**src/rtl/sdram_capture_writer.sv**
```systemverilog
`default_nettype none
// ============================================================================
//  Module      : sdram_capture_writer
//  Description : Streams 16-bit ADC samples into a ring buffer in SDRAM over
//                an Avalon-MM write master.
//
//                Samples enter a FIFO. A single output register feeds the
//                Avalon bus. When a transfer completes, the FIFO head loads
//                into that register on the same edge, so consecutive writes
//                have no idle cycle between them. The write address advances
//                through RING_WORDS words starting at ADDR_BASE and wraps
//                back to the start of the ring.
//
//  Control     : IDLE --start--> RUN --stop--> DRAIN --(FIFO and output
//                register empty)--> IDLE, with a one-cycle pulse on done.
//
//  Ports       : M100CLK, reset      clock, synchronous active-high reset
//                start, stop         one-cycle capture control pulses
//                sample_valid/data   sample input; used only in RUN
//                Write_*             Avalon-MM write master
//                busy, done          status
//                overflow, wrapped   sticky flags, cleared on start
//                words_written       completed transfers since start
//                drop_count          dropped samples (saturating)
//
//  Option      : define CAPTURE_DROP_COUNT_EN to build the drop counter.
//                When it is not defined, drop_count is tied to 0.
//  Revision    : 1.0 - initial release
// ============================================================================
module sdram_capture_writer #(
    parameter logic [24:0] ADDR_BASE  = 25'd0,
    parameter int          RING_WORDS = 2048,
    parameter int          FIFO_DEPTH = 16
) (
    input  logic        M100CLK,
    input  logic        reset,
    input  logic        start,
    input  logic        stop,
    input  logic        sample_valid,
    input  logic [15:0] sample_data,
    input  logic        Write_WaitRequest,
    output logic        Write_ChipEnable,
    output logic [24:0] Write_Address,
    output logic [1:0]  Write_ByteEnable,
    output logic [15:0] Write_WriteData,
    output logic        Write_Write,
    output logic        busy,
    output logic        done,
    output logic        overflow,
    output logic        wrapped,
    output logic [24:0] words_written,
    output logic [15:0] drop_count
);

    localparam int c_PTR_W = $clog2(FIFO_DEPTH);
    localparam int c_OFF_W = $clog2(RING_WORDS);
    localparam logic [c_OFF_W-1:0] c_OFF_LAST = c_OFF_W'(RING_WORDS - 1);

    typedef enum logic [1:0] {
        ST_IDLE  = 2'd0,
        ST_RUN   = 2'd1,
        ST_DRAIN = 2'd2
    } state_t;

    state_t               r_state;
    logic [15:0]          r_mem [FIFO_DEPTH];
    // Each pointer carries one extra wrap bit so that full and empty
    // can be told apart.
    logic [c_PTR_W:0]     r_wr_ptr;
    logic [c_PTR_W:0]     r_rd_ptr;
    logic                 r_out_valid;
    logic [15:0]          r_out_data;
    logic [c_OFF_W-1:0]   r_offset;
    logic                 r_done;
    logic                 r_overflow;
    logic                 r_wrapped;
    logic [24:0]          r_words;

    logic w_empty;
    logic w_full;
    logic w_xfer;
    logic w_pop;
    logic w_push_req;
    logic w_push;
    logic w_drop;
    logic w_start;

    assign w_empty    = (r_wr_ptr == r_rd_ptr);
    assign w_full     = (r_wr_ptr[c_PTR_W] != r_rd_ptr[c_PTR_W]) &&
                        (r_wr_ptr[c_PTR_W-1:0] == r_rd_ptr[c_PTR_W-1:0]);
    assign w_xfer     = r_out_valid & ~Write_WaitRequest;
    // The output register can take the FIFO head when it is empty now,
    // or when its word completes on this edge.
    assign w_pop      = ~w_empty & (~r_out_valid | ~Write_WaitRequest);
    assign w_push_req = (r_state == ST_RUN) & sample_valid;
    // A full FIFO still accepts a sample if it pops on the same edge.
    assign w_push     = w_push_req & (~w_full | w_pop);
    assign w_drop     = w_push_req & ~w_push;
    assign w_start    = (r_state == ST_IDLE) & start;

    // Sample storage has no reset. Its contents are meaningful only
    // between the read and write pointers.
    always_ff @(posedge M100CLK) begin
        if (!reset && w_push) begin
            r_mem[r_wr_ptr[c_PTR_W-1:0]] <= sample_data;
        end
    end

    always_ff @(posedge M100CLK) begin
        if (reset) begin
            r_state     <= ST_IDLE;
            r_wr_ptr    <= '0;
            r_rd_ptr    <= '0;
            r_out_valid <= 1'b0;
            r_out_data  <= 16'd0;
            r_offset    <= '0;
            r_done      <= 1'b0;
            r_overflow  <= 1'b0;
            r_wrapped   <= 1'b0;
            r_words     <= 25'd0;
        end else begin
            r_done <= 1'b0;

            case (r_state)
                ST_IDLE: begin
                    if (start) begin
                        r_state <= ST_RUN;
                    end
                end
                ST_RUN: begin
                    // When start and stop arrive together, start wins.
                    if (stop && !start) begin
                        r_state <= ST_DRAIN;
                    end
                end
                ST_DRAIN: begin
                    if (w_empty && !r_out_valid) begin
                        r_state <= ST_IDLE;
                        r_done  <= 1'b1;
                    end
                end
                default: begin
                    r_state <= ST_IDLE;
                end
            endcase

            // Output register.
            if (w_pop) begin
                r_out_valid <= 1'b1;
                r_out_data  <= r_mem[r_rd_ptr[c_PTR_W-1:0]];
            end else if (w_xfer) begin
                r_out_valid <= 1'b0;
            end

            // FIFO pointers. Start only happens in IDLE, where there are
            // no pushes, so clearing the pointers cannot lose a sample.
            if (w_start) begin
                r_wr_ptr <= '0;
                r_rd_ptr <= '0;
            end else begin
                if (w_push) begin
                    r_wr_ptr <= r_wr_ptr + (c_PTR_W+1)'(1);
                end
                if (w_pop) begin
                    r_rd_ptr <= r_rd_ptr + (c_PTR_W+1)'(1);
                end
            end

            // Ring address, transfer count and sticky flags.
            if (w_start) begin
                r_offset   <= '0;
                r_words    <= 25'd0;
                r_overflow <= 1'b0;
                r_wrapped  <= 1'b0;
            end else begin
                if (w_xfer) begin
                    r_words <= r_words + 25'd1;
                    if (r_offset == c_OFF_LAST) begin
                        r_offset  <= '0;
                        r_wrapped <= 1'b1;
                    end else begin
                        r_offset <= r_offset + c_OFF_W'(1);
                    end
                end
                if (w_drop) begin
                    r_overflow <= 1'b1;
                end
            end
        end
    end

`ifdef CAPTURE_DROP_COUNT_EN
    logic [15:0] r_drop_count;

    always_ff @(posedge M100CLK) begin
        if (reset) begin
            r_drop_count <= 16'd0;
        end else if (w_start) begin
            r_drop_count <= 16'd0;
        end else if (w_drop && (r_drop_count != 16'hFFFF)) begin
            r_drop_count <= r_drop_count + 16'd1;
        end
    end

    assign drop_count = r_drop_count;
`else
    assign drop_count = 16'd0;
`endif

    assign Write_ChipEnable = 1'b1;
    assign Write_ByteEnable = 2'b11;
    assign Write_Address    = ADDR_BASE + 25'(r_offset);
    assign Write_WriteData  = r_out_data;
    assign Write_Write      = r_out_valid;
    assign busy             = (r_state != ST_IDLE);
    assign done             = r_done;
    assign overflow         = r_overflow;
    assign wrapped          = r_wrapped;
    assign words_written    = r_words;

endmodule
`default_nettype wire

```
**config.mk**
```make
export PLATFORM = ihp-sg13g2
export DESIGN_NAME = sdram_capture_writer
export DESIGN_NICKNAME = d
export VERILOG_FILES = /design/src/rtl/sdram_capture_writer.sv
export SDC_FILE = /design/constraint.sdc
export NUM_CORES = 1
export LEC_CHECK = 0
export BUFFER_PORTS_ARGS = -buffer_cell sg13g2_buf_2
export CORE_UTILIZATION = 25
export CTS_BUF_LIST = sg13g2_buf_8
export DETAILED_ROUTE_END_ITERATION = 7
export GPL_TIMING_DRIVEN = 1
export RECOVER_POWER = 50
export SLEW_MARGIN = 5
export SYNTH_ARGS = -nofsm -noshare
export SYNTH_HDL_FRONTEND = slang
export SYNTH_SLANG_ARGS = --single-unit
```
**constraint.sdc**
```tcl
create_clock -name M100CLK -period 3.39 [get_ports M100CLK]
set_input_delay 0.339 -clock M100CLK [delete_from_list [all_inputs] [get_ports M100CLK]]
set_output_delay 0.339 -clock M100CLK [all_outputs]
set_load 0.05 [all_outputs]
```
==> results.cfg, run 1 <==
[sta]
slew_viol_final = 0
worst_slew_pin_slew_ns = 0.872
setup_viol = 0
hold_violations = 0
rsz0062_at_grt = no
drv_fanout = 0
min_period_over_period = 0.645
slew_headroom = 0.652
fmax_ghz = 0.457
finalSetupTns_ns = 0
timing.hold.ws_ns = 0.187
min_period_ns = 2.19
fin_skew_ns = 0.00964

[worst_setup_path]
worstSetupEndpointType = flop
worstSetupPathType = flop to flop
crit_chain = xnor2_1 -> nand4_1 -> o21ai_1 -> nor4_1 -> buf_1 -> mux2_1
critPathMaxStageDelay_ns = 0.73
cp_max_fo = 8
worstPathArrival_ns = 2.36
required_ns = 3.57
cp_slowest_cell = nor4_1
startpoint_type = flop
cp_num_buf_inv = 1
crit_family = simple AND/OR/NAND/NOR gates

[cts]
root_buffer = buf_8
cts_sinks = 324
cts_setup_buffers = 0
hold_buffers = 0
cts.path.max_buffers = 3
cts_resized = 0
cts_htree_levels = 3
clk_latency_ns = 0.30
clkSlewWorstSetupHoldPaths_ns = 0.03
cts_buffers = 50
tritoncts = built

[global_route]
grt_start_max_net_pins = 9
grt_pass1_wl_um = 79500
grt_antenna_before_repair = 0
grtUsageTotal = 0.0498
grt_overflow = 0
grt_pass1_vias = 10449

[detailed_routing]
post-route-drc-count = 0
route.vias.total = 9400
drt_iter0_markers = 500
wl_metal3_um = 26000
drtPass1Iterations = 4
metal2_length_um = 26300
wire_per_inst_um = 32.9
routed-wl-metal4_um = 414
final_antenna_net_count = 0
vias_per_cell = 5.86
finalWirelength_um = 52700

[yosys]
synth_top_cell_by_area = dfrbpq_1
yosys-top-cells-area = dfrbpq_1 (56%), mux2_1 (17%), mux4_1 (9.1%), buf_1 (2.4%), buf_8 (1.6%)
synth-seq-cells = 324
syn_inst = 1140
synth_cell_types = 35
yosys_warnings = 1
synth.avg_cell_area_sq_um = 24.7
synth-seq-area-share = 0.565
netlist_area_sq_um = 28100
synth_top_area_frac = 0.565

[final_layout]
drive_gt1_frac = 0.0505
seqCellArea_sq_um = 15900
final_cells = 1604
fill_cells = 7226
final_nets = 1618
antenna-diode-count = 0
syn_to_final_growth_pct = 13.6
multi_input_comb_area_sq_um = 10600

[pwr]
switching_share = 0.160
pwr-share-seq = 0.665
peakVddDrop_mv = 3.27
power_density_nw_per_um2 = 251
p_comb_frac = 0.058
total_power_mw = 8.03
cellInternalPower_mw = 6.74
p_switching_mw = 1.28
power.share.clock = 0.277
p_leak_nw = 5120

[run]
maxCapViolations = 0

[floorplanning]
ioPinCount = 112
die-width_um = 370
design.die.area_sq_um = 137000
taps = 0
coreArea_sq_um = 111000
start_util = 0.252
die_h_um = 370
num_rows = 88

[place]
hpwl_um = 39800
gp_congestion = 0.468
dp_cells = 1544
port_buffers = 78

[hold_path]
hp-class = primary input to flop

[outcome]
status = completed
==> layout by cell type (no fill, tap or decap), drive strengths merged <==
master,count
dfrbpq,324
a21o,1
and2,5
a22oi,1
and4,6
inv,17
nor2b,16
mux2,269
buf,257
o21ai,17
tiehi,327
nand3,18
nor2,49
xnor2,22
xor2,17
or4,15
nand3b,5
or3,9
nor3,33
nand2b,5
mux4,67
or2,2
tielo,30
nand2,35
a21oi,33
nor4,11
nand4,13
==> flip-flops by register name, indices dropped and copies added (netlist names) <==
| name | count |
|---|---|
| r_wr_ptr | 5 |
| r_state | 2 |
| wrapped | 1 |
| done | 1 |
| words_written | 25 |
| r_rd_ptr | 5 |
| Write_WriteData | 16 |
| Write_Write | 1 |
| r_mem | 256 |
| r_offset | 11 |
| overflow | 1 |
==> worst paths after layout <==
check	slack, ns	startpoint	to	depth (start not counted)
max	1.20	r_rd_ptr[1]	r_mem[7][2]	6
min	0.19	reset	r_state[1]	2
max reg2reg	1.20	r_rd_ptr[1]	r_mem[7][2]	6
min reg2reg	0.28	wrapped	wrapped	2
==> cell families (layout without fill, tap and decap cells) <==
family / Yosys count / in the layout / synth area share
buffers and inverters: 165 / 274 / 0.0579
AOI/OAI and AO/OA: 52 / 52 / 0.0172
DFF: 324 / 324 / 0.565
other: 2 / 357 / 0.000516
muxes: 336 / 336 / 0.264
xor gates and xnor gates: 39 / 39 / 0.0201
and+or+nand+nor: 222 / 222 / 0.0753
==> routing by layer <==
| layer | global-route usage | vias up | share of wire |
|---|---|---|---|
| Metal5 | 0 | - | 0.00013 |
| Metal4 | 0.000153 | 2 | 0.0079 |
| Metal3 | 0.0891 | 70 | 0.49 |
| Metal2 | 0.111 | 4392 | 0.50 |
| Metal1 | - | 4936 | - |
==> worst reg2reg max path, stage by stage, from the launching register on <==
cell and delay [ns]:
dfrbpq_1 0.30, xnor2_1 0.14, nand4_1 0.14, o21ai_1 0.18, nor4_1 0.73, buf_1 0.37
mux2_1 0.21
==> synthesized netlist by cell type <==
| library cell | instances |
|---|---|
| nand3_1 | 18 |
| tielo | 1 |
| a21o_1 | 1 |
| nor4_1 | 8 |
| inv_1 | 14 |
| nand4_1 | 13 |
| nand3b_1 | 5 |
| nand2b_1 | 5 |
| buf_8 | 19 |
| nor3_1 | 32 |
| a22oi_1 | 1 |
| or2_1 | 2 |
| xnor2_1 | 22 |
| nor2_1 | 48 |
| and2_1 | 5 |
| and4_1 | 6 |
| buf_2 | 24 |
| nor4_2 | 3 |
| xor2_1 | 17 |
| mux4_1 | 67 |
| or4_1 | 15 |
| a21oi_2 | 1 |
| tiehi | 1 |
| nand2_2 | 1 |
| nor2_2 | 1 |
| a21oi_1 | 32 |
| dfrbpq_1 | 324 |
| o21ai_1 | 17 |
| nor2b_1 | 16 |
| or3_1 | 9 |
| nor3_2 | 1 |
| buf_1 | 94 |
| buf_4 | 14 |
| nand2_1 | 34 |
| mux2_1 | 269 |
==> area by class of cell <==
class	count	area share
Clock inverter	3	0.000568
Multi-Input combinational cell	649	0.330
Sequential cell	324	0.497
Inverter	14	0.00239
Tie cell	357	0.0811
Timing Repair Buffer	200	0.0466
Clock buffer	57	0.0421
==> power by group through the flow <==
stage	logic (mW)	clock network, mW	registers, mW
after global routing	0.507	2.38	5.34
after floorplan	0.350	0	5.41
after detailed placement	0.463	0	5.39
after CTS	0.466	2.25	5.34
after global placement	0.463	0	5.39
final	0.466	2.22	5.34
==> metrics by stage <==
stage          area [sq um]  utilization  setup slack [ns]
6_report              31900        0.287              1.20
3_3_place_gp          30700        0.276              1.17
3_5_place_dp          30700        0.276              1.19
2_1_floorplan         30700            -              1.96
5_1_grt               31900        0.287              1.04
4_1_cts               32100        0.288              1.22
(Power assumes the default switching activity.)
==> run 2: changes to the inputs <==
==> constraint.sdc (replaced) <==
create_clock -name M100CLK -period 1.8 [get_ports M100CLK]
set_input_delay 0.18 -clock M100CLK [delete_from_list [all_inputs] [get_ports M100CLK]]
set_output_delay 0.18 -clock M100CLK [all_outputs]
set_load 0.05 [all_outputs]
==> results.cfg, run 2 (synthesis results as in run 1) <==
[outcome]
status = completed

[global_route]
grt_antenna_before_repair = 1
grtUsageTotal = 0.0504
grt_overflow = 0
grt_start_max_net_pins = 9
grt_pass1_wl_um = 80300
grt_pass1_vias = 10399

[run]
maxCapViolations = 0

[pwr]
p_leak_nw = 5100
p_comb_frac = 0.059
power.share.clock = 0.278
pwr-share-seq = 0.663
p_switching_mw = 2.45
power_density_nw_per_um2 = 468
switching_share = 0.161
cellInternalPower_mw = 12.7
peakVddDrop_mv = 4.34

[detailed_routing]
route.vias.total = 9526
finalWirelength_um = 53400
metal2_length_um = 27200
drtPass1Iterations = 4
final_antenna_net_count = 0
wl_metal3_um = 25600
vias_per_cell = 5.78
routed-wl-metal4_um = 633
drt_iter0_markers = 379
wire_per_inst_um = 32.4
post-route-drc-count = 0

[final_layout]
syn_to_final_growth_pct = 15.3
final_nets = 1662
fin_area_sq_um = 32400
largest_reg_flops = 256
antenna-diode-count = 0
seqCellArea_sq_um = 15900
mostFrequentLayoutCells = tiehi (327), dfrbpq_1 (324), mux2_1 (269)
fill_cells = 7211
multi_input_comb_area_sq_um = 10600
layout_commonest_cell = tiehi
drive_gt1_frac = 0.0643

[floorplanning]
start_util = 0.252
taps = 0
die_h_um = 370
die-width_um = 370
coreArea_sq_um = 111000
num_rows = 88
ioPinCount = 112
design.die.area_sq_um = 137000

[place]
postPlaceCellArea_sq_um = 31100
port_buffers = 78
hpwl_um = 41100
gp_congestion = 0.467

[cts]
cts_buffers = 50
cts_sinks = 324
clkSlewWorstSetupHoldPaths_ns = 0.04
cts_htree_levels = 3
tritoncts = built
root_buffer = buf_8
cts.path.max_buffers = 3
clk_latency_ns = 0.31
hold_buffers = 0

[sta]
min_period_over_period = 0.949
min_period_ns = 1.71
hold_violations = 0
timing.hold.ws_ns = 0.0713
slew_viol_final = 0
worst_slew_pin_slew_ns = 0.427
drv_fanout = 0
rsz0062_at_grt = no
fmax_ghz = 0.586
fin_skew_ns = 0.0166
slew_headroom = 0.830
setup_viol = 0

[hold_path]
hp-class = primary input to flop

[worst_setup_path]
cp_max_fo = 8
required_ns = 1.97
worstSetupPathType = flop to flop
worstPathArrival_ns = 1.88
startpoint_type = flop
worstSetupEndpointType = flop
-- run 2: cell types whose count changed in the layout (fill, tap and decap cells not counted), sizes merged --
cell / change
buf: +44
-- run 2: layout make-up --
class	instances	share of cell area
inverters	14	0.00235
flip-flops and latches	324	0.490
clock inverters	3	0.000560
clock buffers	57	0.0415
repair buffers	244	0.0597
multi-input cells	649	0.326
tie cells	357	0.0799
-- run 2: power groups by stage --
stage | combinational (mW) | clock [mW] | sequential [mW]
finish | 0.894 | 4.21 | 10.1
global route | 0.976 | 4.53 | 10.1
CTS | 0.896 | 4.26 | 10.1
detailed placement | 0.892 | 0 | 10.2
global placement | 0.885 | 0 | 10.1
floorplan | 0.660 | 0 | 10.2
-- run 2: per-stage QoR --
step           TNS (ns)   util  instances  total power, mW  worst slack, ns
2_1_floorplan         0      -       1495             10.8            0.371
3_3_place_gp          0  0.280       1581             11.0           0.0363
3_5_place_dp     -0.364  0.280       1581             11.0          -0.0416
4_1_cts               0  0.292       1641             15.2           0.0201
5_1_grt               0  0.291       1648             15.6          0.00128
6_report              0  0.291       1648             15.2           0.0922
-- run 2: metal layers --
layer,part of all wire,track usage,up-vias
Metal1,-,-,5024
Metal4,0.012,0.000429,0
Metal5,0,0,-
Metal2,0.51,0.115,4388
Metal3,0.48,0.0883,114
-- run 2: final timing paths --
path / start / slack [ns] / cells after the start / end
max: r_rd_ptr[1] / 0.09 / 7 / Write_WriteData[4]
min: start / 0.07 / 3 / r_state[0]
max reg2reg: r_rd_ptr[1] / 0.09 / 7 / Write_WriteData[4]
min reg2reg: wrapped / 0.29 / 2 / wrapped
-- run 2: timing repair --
action / 4_1_cts / 5_1_grt
pin swaps: 1 / 1
setup endpoints to repair: 1 / 32
resized for setup: 0 / 6
setup buffers: 0 / 7
-- run 2: critical path, stage by stage, from the launching register on --
cell and delay, ns:
dfrbpq_1 0.19, buf_1 0.16, buf_1 0.26, buf_1 0.36, mux4_1 0.33, nor3_1 0.09, or4_1 0.10, a21oi_1 0.06
==> run 3: changes to the inputs <==
--- a/config.mk
+++ b/config.mk
@@ -6,7 +6,7 @@
 export NUM_CORES = 1
 export LEC_CHECK = 0
 export BUFFER_PORTS_ARGS = -buffer_cell sg13g2_buf_2
-export CORE_UTILIZATION = 25
+export CORE_UTILIZATION = 34
 export CTS_BUF_LIST = sg13g2_buf_8
 export DETAILED_ROUTE_END_ITERATION = 7
 export GPL_TIMING_DRIVEN = 1
==> results.cfg, run 3 (synthesis results as in run 1) <==
[detailed_routing]
wire_per_inst_um = 31.5
finalWirelength_um = 51100
post-route-drc-count = 0
drt_iter0_markers = 458
route.vias.total = 9426
vias_per_cell = 5.80
drtPass1Iterations = 4
final_antenna_net_count = 0

[place]
dp_cells = 1566
gp_congestion = 0.461
port_buffers = 78
pre_cts_slack_ns = 0.00737
hpwl_um = 38300
postPlaceCellArea_sq_um = 31000

[pwr]
power.share.clock = 0.277
pwr-share-seq = 0.665
p_leak_nw = 3240
p_switching_mw = 2.41
switching_share = 0.159
cellInternalPower_mw = 12.7
peakVddDrop_mv = 6.09
total_power_mw = 15.1
p_comb_frac = 0.057
power_density_nw_per_um2 = 468

[worst_setup_path]
reg2reg_slack_ns = 0.15
worstPathArrival_ns = 1.83
startpoint = r_state[0]
startpoint_type = flop
worstReg2RegStart = r_state[0]
required_ns = 1.98
crit_path_end = r_mem[3][7]
worstSetupEndpointType = flop
worstSetupPathType = flop to flop
reg2reg_depth = 6
cp_max_fo = 7
reg2reg_to = r_mem[3][7]

[sta]
hold_violations = 0
fin_skew_ns = 0.0157
min_period_ns = 1.65
slew_headroom = 0.829
fin_ws_ns = 0.148
slew_viol_final = 0
worst_slew_pin_slew_ns = 0.429
drv_fanout = 0
setup_viol = 0
rsz0062_at_grt = no
finalSetupTns_ns = 0
min_period_over_period = 0.918
fmax_ghz = 0.605
timing.hold.ws_ns = 0.0702

[cts]
cts_buffers = 50
clk_latency_ns = 0.30
tritoncts = built
root_buffer = buf_8
cts_htree_levels = 3
cts.path.max_buffers = 3
clkSlewWorstSetupHoldPaths_ns = 0.03
cts_sinks = 324
cts_setup_buffers = 0

[global_route]
grt_antenna_before_repair = 0
grt_overflow = 0
grt_start_max_net_pins = 9
grtUsageTotal = 0.0638
grt_pass1_vias = 10220
grt_pass1_wl_um = 76600

[floorplanning]
num_rows = 75
start_util = 0.345
taps = 0
coreArea_sq_um = 81400
die_h_um = 323
ioPinCount = 112
die-width_um = 323
design.die.area_sq_um = 104000

[outcome]
status = completed

[final_layout]
final_nets = 1640
largest_reg_flops = 256
layout_commonest_cell = tiehi
fin_area_sq_um = 32300
final_core_util = 0.397
antenna-diode-count = 0
mostFrequentLayoutCells = tiehi (327), dfrbpq_1 (324), mux2_1 (269)
syn_to_final_growth_pct = 14.9
drive_gt1_frac = 0.0696
final_cells = 1624

[hold_path]
hp-class = primary input to flop

[run]
maxCapViolations = 0
[run 3: cell count changes in the layout (fill, tap and decap cells not counted), sizes merged]
cell / delta
buf: -22
inv: -2
[run 3: layer usage]
layer | global-route usage | part of all wire | wire, um | vias to the layer above
Metal4 | 0 | 0.014 | 731 | 0
Metal1 | - | - | - | 4985
Metal3 | 0.108 | 0.47 | 24100 | 99
Metal2 | 0.151 | 0.51 | 26200 | 4342
Metal5 | 0 | 0 | 0 | -
[run 3: power groups by stage]
stage	Combinational [mW]	Clock (mW)	Sequential, mW
2_1_floorplan	0.660	0	10.2
3_3_place_gp	0.856	0	10.2
3_5_place_dp	0.859	0	10.2
4_1_cts	0.865	4.23	10.1
5_1_grt	0.947	4.49	10.1
6_report	0.865	4.19	10.1
[run 3: how the worst min path moves through the flow]
stage               cells after the start             from  slack (ns)       endpoint
finish                                  3            start        0.07     r_state[0]
global route                            3            start        0.04     r_state[0]
CTS                                     2  sample_data[14]        0.04  r_mem[10][14]
detailed placement                      2          wrapped        0.27        wrapped
global placement                        2          wrapped        0.27        wrapped
floorplan                               1       r_state[1]        0.27     r_state[0]
[run 3: area by class of cell]
cell class	instances	area, sq um
Fill cell	4817	49100
Sequential cell	324	15900
Multi-Input combinational cell	649	10600
Tie cell	357	2590
Timing Repair Buffer	222	1800
Clock buffer	57	1340
Inverter	14	76.2
Clock inverter	1	10.9
[run 3: critical path: stages, from the launching register on]
cell and delay [ns]:
dfrbpq_1 0.22, nand3b_1 0.16, or2_1 0.21, buf_1 0.13
nor4_1 0.31, buf_2 0.28, mux2_1 0.20
[run 3: timing repair]
item,CTS,global route
setup endpoints to repair,0,28
hold buffers,0,0
resized for setup,0,4
endpoints found under the hold margin,0,0
